$ cat src/rtl/cacheline_adapter_pkg.sv
// Shared constants and state type for the cache line <-> burst memory adapter.
// A line is split into BEATS beats of BEAT_BITS each, lowest beat first.
package cacheline_adapter_pkg;

    localparam int unsigned LINE_BITS   = 256;
    localparam int unsigned BEAT_BITS   = 64;
    localparam int unsigned BEATS       = LINE_BITS / BEAT_BITS;
    localparam int unsigned CNT_BITS    = $clog2(BEATS);
    localparam int unsigned ADDR_BITS   = 32;
    localparam int unsigned OFFSET_BITS = $clog2(LINE_BITS / 8);

    typedef enum logic [2:0] {
        StIdle,
        StRdReq,
        StRdWait,
        StWrBurst,
        StDone
    } adapter_state_t;

    // Clear the byte offset within a line.
    function automatic logic [ADDR_BITS-1:0] line_align(input logic [ADDR_BITS-1:0] addr);
        return {addr[ADDR_BITS-1:OFFSET_BITS], {OFFSET_BITS{1'b0}}};
    endfunction

endpackage

$ cat src/rtl/cacheline_adapter.sv
// Memory-side responder for one cache: turns a 256-bit line read/write into a 64-bit burst
// on the memory port and answers with a one-cycle dfp_resp. All outputs are registered.
module cacheline_adapter
    import cacheline_adapter_pkg::*;
(
    input  logic                 i_clk,
    input  logic                 i_rst,
    input  logic [ADDR_BITS-1:0] i_dfp_addr,
    input  logic                 i_dfp_read,
    input  logic                 i_dfp_write,
    input  logic [LINE_BITS-1:0] i_dfp_wdata,
    output logic [LINE_BITS-1:0] o_dfp_rdata,
    output logic                 o_dfp_resp,
    input  logic                 i_bmem_ready,
    output logic [ADDR_BITS-1:0] o_bmem_addr,
    output logic                 o_bmem_read,
    output logic                 o_bmem_write,
    output logic [BEAT_BITS-1:0] o_bmem_wdata,
    input  logic [ADDR_BITS-1:0] i_bmem_raddr,
    input  logic [BEAT_BITS-1:0] i_bmem_rdata,
    input  logic                 i_bmem_rvalid
);

    adapter_state_t       r_state;
    logic [CNT_BITS-1:0]  r_cnt;
    logic [LINE_BITS-1:0] r_buf;
    logic [ADDR_BITS-1:0] r_addr;
    logic [LINE_BITS-1:0] r_dfp_rdata;
    logic                 r_dfp_resp;
    logic                 r_bmem_read;
    logic                 r_bmem_write;
    logic [BEAT_BITS-1:0] r_bmem_wdata;

    logic                 w_last;
    logic                 w_rd_hit;
    logic [CNT_BITS-1:0]  w_cnt_nxt;
    logic [LINE_BITS-1:0] w_buf_merged;
    logic [BEAT_BITS-1:0] w_next_wbeat;

    assign w_last    = (r_cnt == CNT_BITS'(BEATS - 1));
    assign w_rd_hit  = i_bmem_rvalid && (i_bmem_raddr == r_addr);
    assign w_cnt_nxt = r_cnt + 1'b1;

    // Line buffer with the incoming read beat dropped into its slot, so the final beat can be
    // forwarded to dfp_rdata in the same edge that stores it.
    always_comb begin
        w_buf_merged = r_buf;
        w_buf_merged[BEAT_BITS*r_cnt +: BEAT_BITS] = i_bmem_rdata;
    end

    assign w_next_wbeat = r_buf[BEAT_BITS*w_cnt_nxt +: BEAT_BITS];

    always_ff @(posedge i_clk) begin
        if (i_rst) begin
            r_state      <= StIdle;
            r_cnt        <= '0;
            r_buf        <= '0;
            r_addr       <= '0;
            r_dfp_rdata  <= '0;
            r_dfp_resp   <= 1'b0;
            r_bmem_read  <= 1'b0;
            r_bmem_write <= 1'b0;
            r_bmem_wdata <= '0;
        end else begin
            unique case (r_state)
                StIdle: begin
                    if (i_dfp_write) begin
                        r_addr       <= line_align(i_dfp_addr);
                        r_buf        <= i_dfp_wdata;
                        r_cnt        <= '0;
                        r_bmem_write <= 1'b1;
                        r_bmem_wdata <= i_dfp_wdata[BEAT_BITS-1:0];
                        r_state      <= StWrBurst;
                    end else if (i_dfp_read) begin
                        r_addr      <= line_align(i_dfp_addr);
                        r_cnt       <= '0;
                        r_bmem_read <= 1'b1;
                        r_state     <= StRdReq;
                    end
                end
                StRdReq: begin
                    if (i_bmem_ready) begin
                        r_bmem_read <= 1'b0;
                        r_state     <= StRdWait;
                    end
                end
                StRdWait: begin
                    // Beats tagged for another address are not ours and are dropped.
                    if (w_rd_hit) begin
                        r_buf <= w_buf_merged;
                        r_cnt <= w_cnt_nxt;
                        if (w_last) begin
                            r_dfp_rdata <= w_buf_merged;
                            r_dfp_resp  <= 1'b1;
                            r_state     <= StDone;
                        end
                    end
                end
                StWrBurst: begin
                    if (i_bmem_ready) begin
                        r_cnt <= w_cnt_nxt;
                        if (w_last) begin
                            r_bmem_write <= 1'b0;
                            r_bmem_wdata <= '0;
                            r_dfp_rdata  <= r_buf;
                            r_dfp_resp   <= 1'b1;
                            r_state      <= StDone;
                        end else begin
                            r_bmem_wdata <= w_next_wbeat;
                        end
                    end
                end
                StDone: begin
                    r_dfp_resp  <= 1'b0;
                    r_dfp_rdata <= '0;
                    r_state     <= StIdle;
                end
                default: begin
                    r_state <= StIdle;
                end
            endcase
        end
    end

    assign o_dfp_rdata  = r_dfp_rdata;
    assign o_dfp_resp   = r_dfp_resp;
    assign o_bmem_addr  = r_addr;
    assign o_bmem_read  = r_bmem_read;
    assign o_bmem_write = r_bmem_write;
    assign o_bmem_wdata = r_bmem_wdata;

    // Protocol observations: these never change behaviour, they only report.
    always @(posedge i_clk) begin
        if (!i_rst && r_state == StIdle) begin
            assert (!(i_dfp_read && i_dfp_write))
            else $warning("cacheline_adapter: read and write requested together, write taken");
        end
        if (!i_rst && r_state == StRdWait && i_bmem_rvalid) begin
            assert (i_bmem_raddr == r_addr)
            else $warning("cacheline_adapter: beat for 0x%08h dropped, burst is 0x%08h",
                          i_bmem_raddr, r_addr);
        end
    end

endmodule

$ cat config.mk
export PLATFORM = ihp-sg13g2
export DESIGN_NAME = cacheline_adapter
export DESIGN_NICKNAME = d
export VERILOG_FILES = /design/src/rtl/cacheline_adapter_pkg.sv /design/src/rtl/cacheline_adapter.sv
export SDC_FILE = /design/constraint.sdc
export NUM_CORES = 2
export LEC_CHECK = 0
export ABC_CLOCK_PERIOD_IN_PS = 4500
export BUFFER_PORTS_ARGS = -buffer_cell sg13g2_buf_2
export CELL_PAD_IN_SITES_DETAIL_PLACEMENT = 1
export CELL_PAD_IN_SITES_GLOBAL_PLACEMENT = 1
export CORE_MARGIN = 20
export CORE_UTILIZATION = 30
export CTS_CLUSTER_SIZE = 4
export DETAILED_ROUTE_END_ITERATION = 8
export GPL_ROUTABILITY_DRIVEN = 0
export PLACE_DENSITY = 0.61
export RECOVER_POWER = 25
export SLEW_MARGIN = 20
export SYNTH_ARGS = -nofsm -noshare
export SYNTH_HDL_FRONTEND = slang
export SYNTH_SLANG_ARGS = --single-unit
$ cat constraint.sdc
create_clock -name i_clk -period 4.5 [get_ports i_clk]
set_clock_uncertainty 0.05 [all_clocks]
set_input_delay 0.45 -clock i_clk [delete_from_list [all_inputs] [get_ports i_clk]]
set_output_delay 0.45 -clock i_clk [all_outputs]
set_load 0.1 [all_outputs]
==> reports/summary.txt <==
Status = finished, violations left
Failing checks = fanout limit
Post-synthesis cell type count = 31
Latest clock arrival within the worst-skew pair = 430 ps
I/O Buffers = 734
Mapped Cells = 4206
Metal4 wire length = 5060 um
Layout cell share with drive strength beyond 1 = 12.6%
Hold WC Path Type = in2reg
Unrepaired setup endpoints after global routing = no
Std cell rows = 125
VDD IR max = 5.87 mV
Endpoints failing setup = 0
Pwr per Cell Area = 266 nW/um2
Max-fanout violation count = 1
Most common cell after layout, fill and taps aside = buf_1
Metal3 Wirelength = 112000 um
Fill count = 15900
Slowest CP cell = a21oi_1
Hold Vio Cnt, Final = 0
Critical path cell sequence = buf_1 > buf_1 > nor2b_2 > nand3_1 > nor2_1 > a21oi_1 > buf_2 > buf_1 > buf_1 > buf_1 > nand3_1 > a21oi_1
Synth Register Bits = 611
Ys Warns = 1
Crit-path max cell delay = 870 ps
Initial antenna violation count = 0
Critical path's most frequent cell = buf_1
Largest net degree at the start of global routing = 17
Static Leak = 8580 nW
Die Height = 518 um
Initial core utilization = 30.4%
# IOs = 745
Root Driver = buf_16
Sink Count = 611
Setup TNS = 0 ps
Max Slew Vio Count = 0
Tap cells = 0
Nets = 6284
Total CTS buffers = 202
Area grow syn2layout = 29.1%
Crit path max fanout = 8
DRC = 0
Worst slew margin = 54.1%
Avg Inst Size Synth = 16.3 um2
Post-Route WL = 236000 um
Hold bufs inserted after CTS = 0
Vias = 37000
Total setup buffers inserted after CTS = 0
CP Capture Type = flip-flop
Worst Max-Slew Pin Slew = 1150 ps
Metal2 Routed Length = 118000 um
Routed length per instance = 40.0 um
Max Freq = 324 MHz
Core area = 225000 um2
Die area = 268000 um2
First-pass GRT wire length = 334000 um
Synthesized area = 68400 um2
Most frequent cells in the layout = buf_1 (921), a21oi_1 (673), dfrbpq_1 (611), tiehi (611), buf_2 (522)
Crit path launch type = flip-flop
Via count of the first global-routing pass = 39800
Antenna-violating nets left = 0
Final period utilization = 68.6%
Max-cap viol count = 0
Register area share after synthesis = 43.7%
HPWL Detailed = 192000 um
Final critical-path required period = 3090 ps
CTS H-tree lvls = 5
Global Route Usage Sum = 11.1%
CTS clk-pin slew, worst paths = 20 ps
Clk buf depth = 4
DR iter-0 viols = 1822
Fin Hold WS = 156 ps
PostCTS Resize Cnt = 0
TritonCTS clock tree = built
Worst endpoint data arrival time = 3320 ps
Worst path required time = 4730 ps
DR vias/cell = 6.27
Grt ovf = 0
Crit Path Category = reg2reg
Die W = 518 um
First-pass DRT Iterations = 5
Ys flop type = dfrbpq_1
critical path, delay by kind of cell, from the launching register on:
family,cells,cell delay [ps]
flip-flops,1,180
AND/OR/NAND/NOR,4,430
AO/OA/AOI/OAI,2,970
buffers and inverters,6,1310
synth_stat cells, types with 4 or more instances:
master,n,share of area [%]
mux2_1,451,12
a221oi_1,66,1.4
nor3_1,67,0.89
buf_8,17,0.59
buf_1,285,3.0
buf_4,97,2.1
buf_2,180,2.4
and2_1,67,0.89
nand4_1,8,0.13
and3_1,5,0.093
dfrbpq_1,611,44
a21oi_1,673,8.9
nand3_1,516,6.8
or2_1,4,0.053
nand2_1,123,1.3
nor2_1,143,1.5
inv_1,6,0.048
xnor2_1,27,0.57
nor2b_1,5,0.066
a21o_1,258,4.8
o21ai_1,320,4.2
a22oi_1,263,4.2
sequential cells by signal, indices dropped and copies added, names as in the netlist, 2 cells and up:
register,flops
o_dfp_rdata,256
r_buf,256
r_cnt,2
o_bmem_addr,27
o_bmem_wdata,64
r_state,3
layout make-up:
type	count	area, um2	area share (%)
clock inverters	1	5.44	0.00616
multi-input cells	3007	32900	37.2
flip-flops and latches	611	29900	33.9
clock buffers	209	9480	10.7
tie cells	616	4470	5.06
inverters	6	32.7	0.0370
repair buffers	1450	11500	13.1
diodes	1	5.44	0.00616
where the power goes:
group,switching [mW],internal (mW)
registers,0.477,8.40
clock network,2.49,6.73
logic,3.61,1.80
metrics by stage:
step	total power [mW]	setup WS [ps]	std cells	cell area [um2]	utilization, %
2_1_floorplan	12.6	2670	4820	72900	-
3_3_place_gp	14.3	1160	5690	79300	35.2
3_5_place_dp	14.3	1150	5690	79300	35.2
4_1_cts	23.6	1160	5900	88800	39.4
5_1_grt	24.4	996	5900	88400	39.2
6_report	23.5	1410	5901	88400	39.2
kinds of logic after synthesis:
kind of cell              share of synthesized area, %
AOI/OAI and AO/OA                                 23.5
xor gates and xnor gates                         0.573
buffers and inverters                             8.17
DFF                                               43.7
muxes                                             12.0
other                                           0.0212
and+or+nand+nor                                   12.0
path summary, 6_finish.rpt:
check                                                   start                            end  slack (ps)  cells past startpoint
worst max register to register        r_state[2]$_SDFFE_PP0P_  o_dfp_rdata[100]$_SDFFE_PP0P_        1410                     12
worst max-delay path                  r_state[2]$_SDFFE_PP0P_  o_dfp_rdata[100]$_SDFFE_PP0P_        1410                     12
worst min-delay path                           i_dfp_addr[17]   o_bmem_addr[17]$_SDFFE_PP0P_         160                      3
worst min register to register  o_dfp_rdata[167]$_SDFFE_PP0P_  o_dfp_rdata[167]$_SDFFE_PP0P_         240                      2
routing by layer:
| metal | vias up | GRT usage, % | share of wire, % |
|---|---|---|---|
| Metal2 | 17700 | 25.5 | 50 |
| Metal3 | 679 | 19.1 | 48 |
| Metal5 | - | 0.0139 | 0.095 |
| Metal1 | 18600 | - | - |
| Metal4 | 16 | 0.147 | 2.1 |
(Power assumes the default switching activity.)
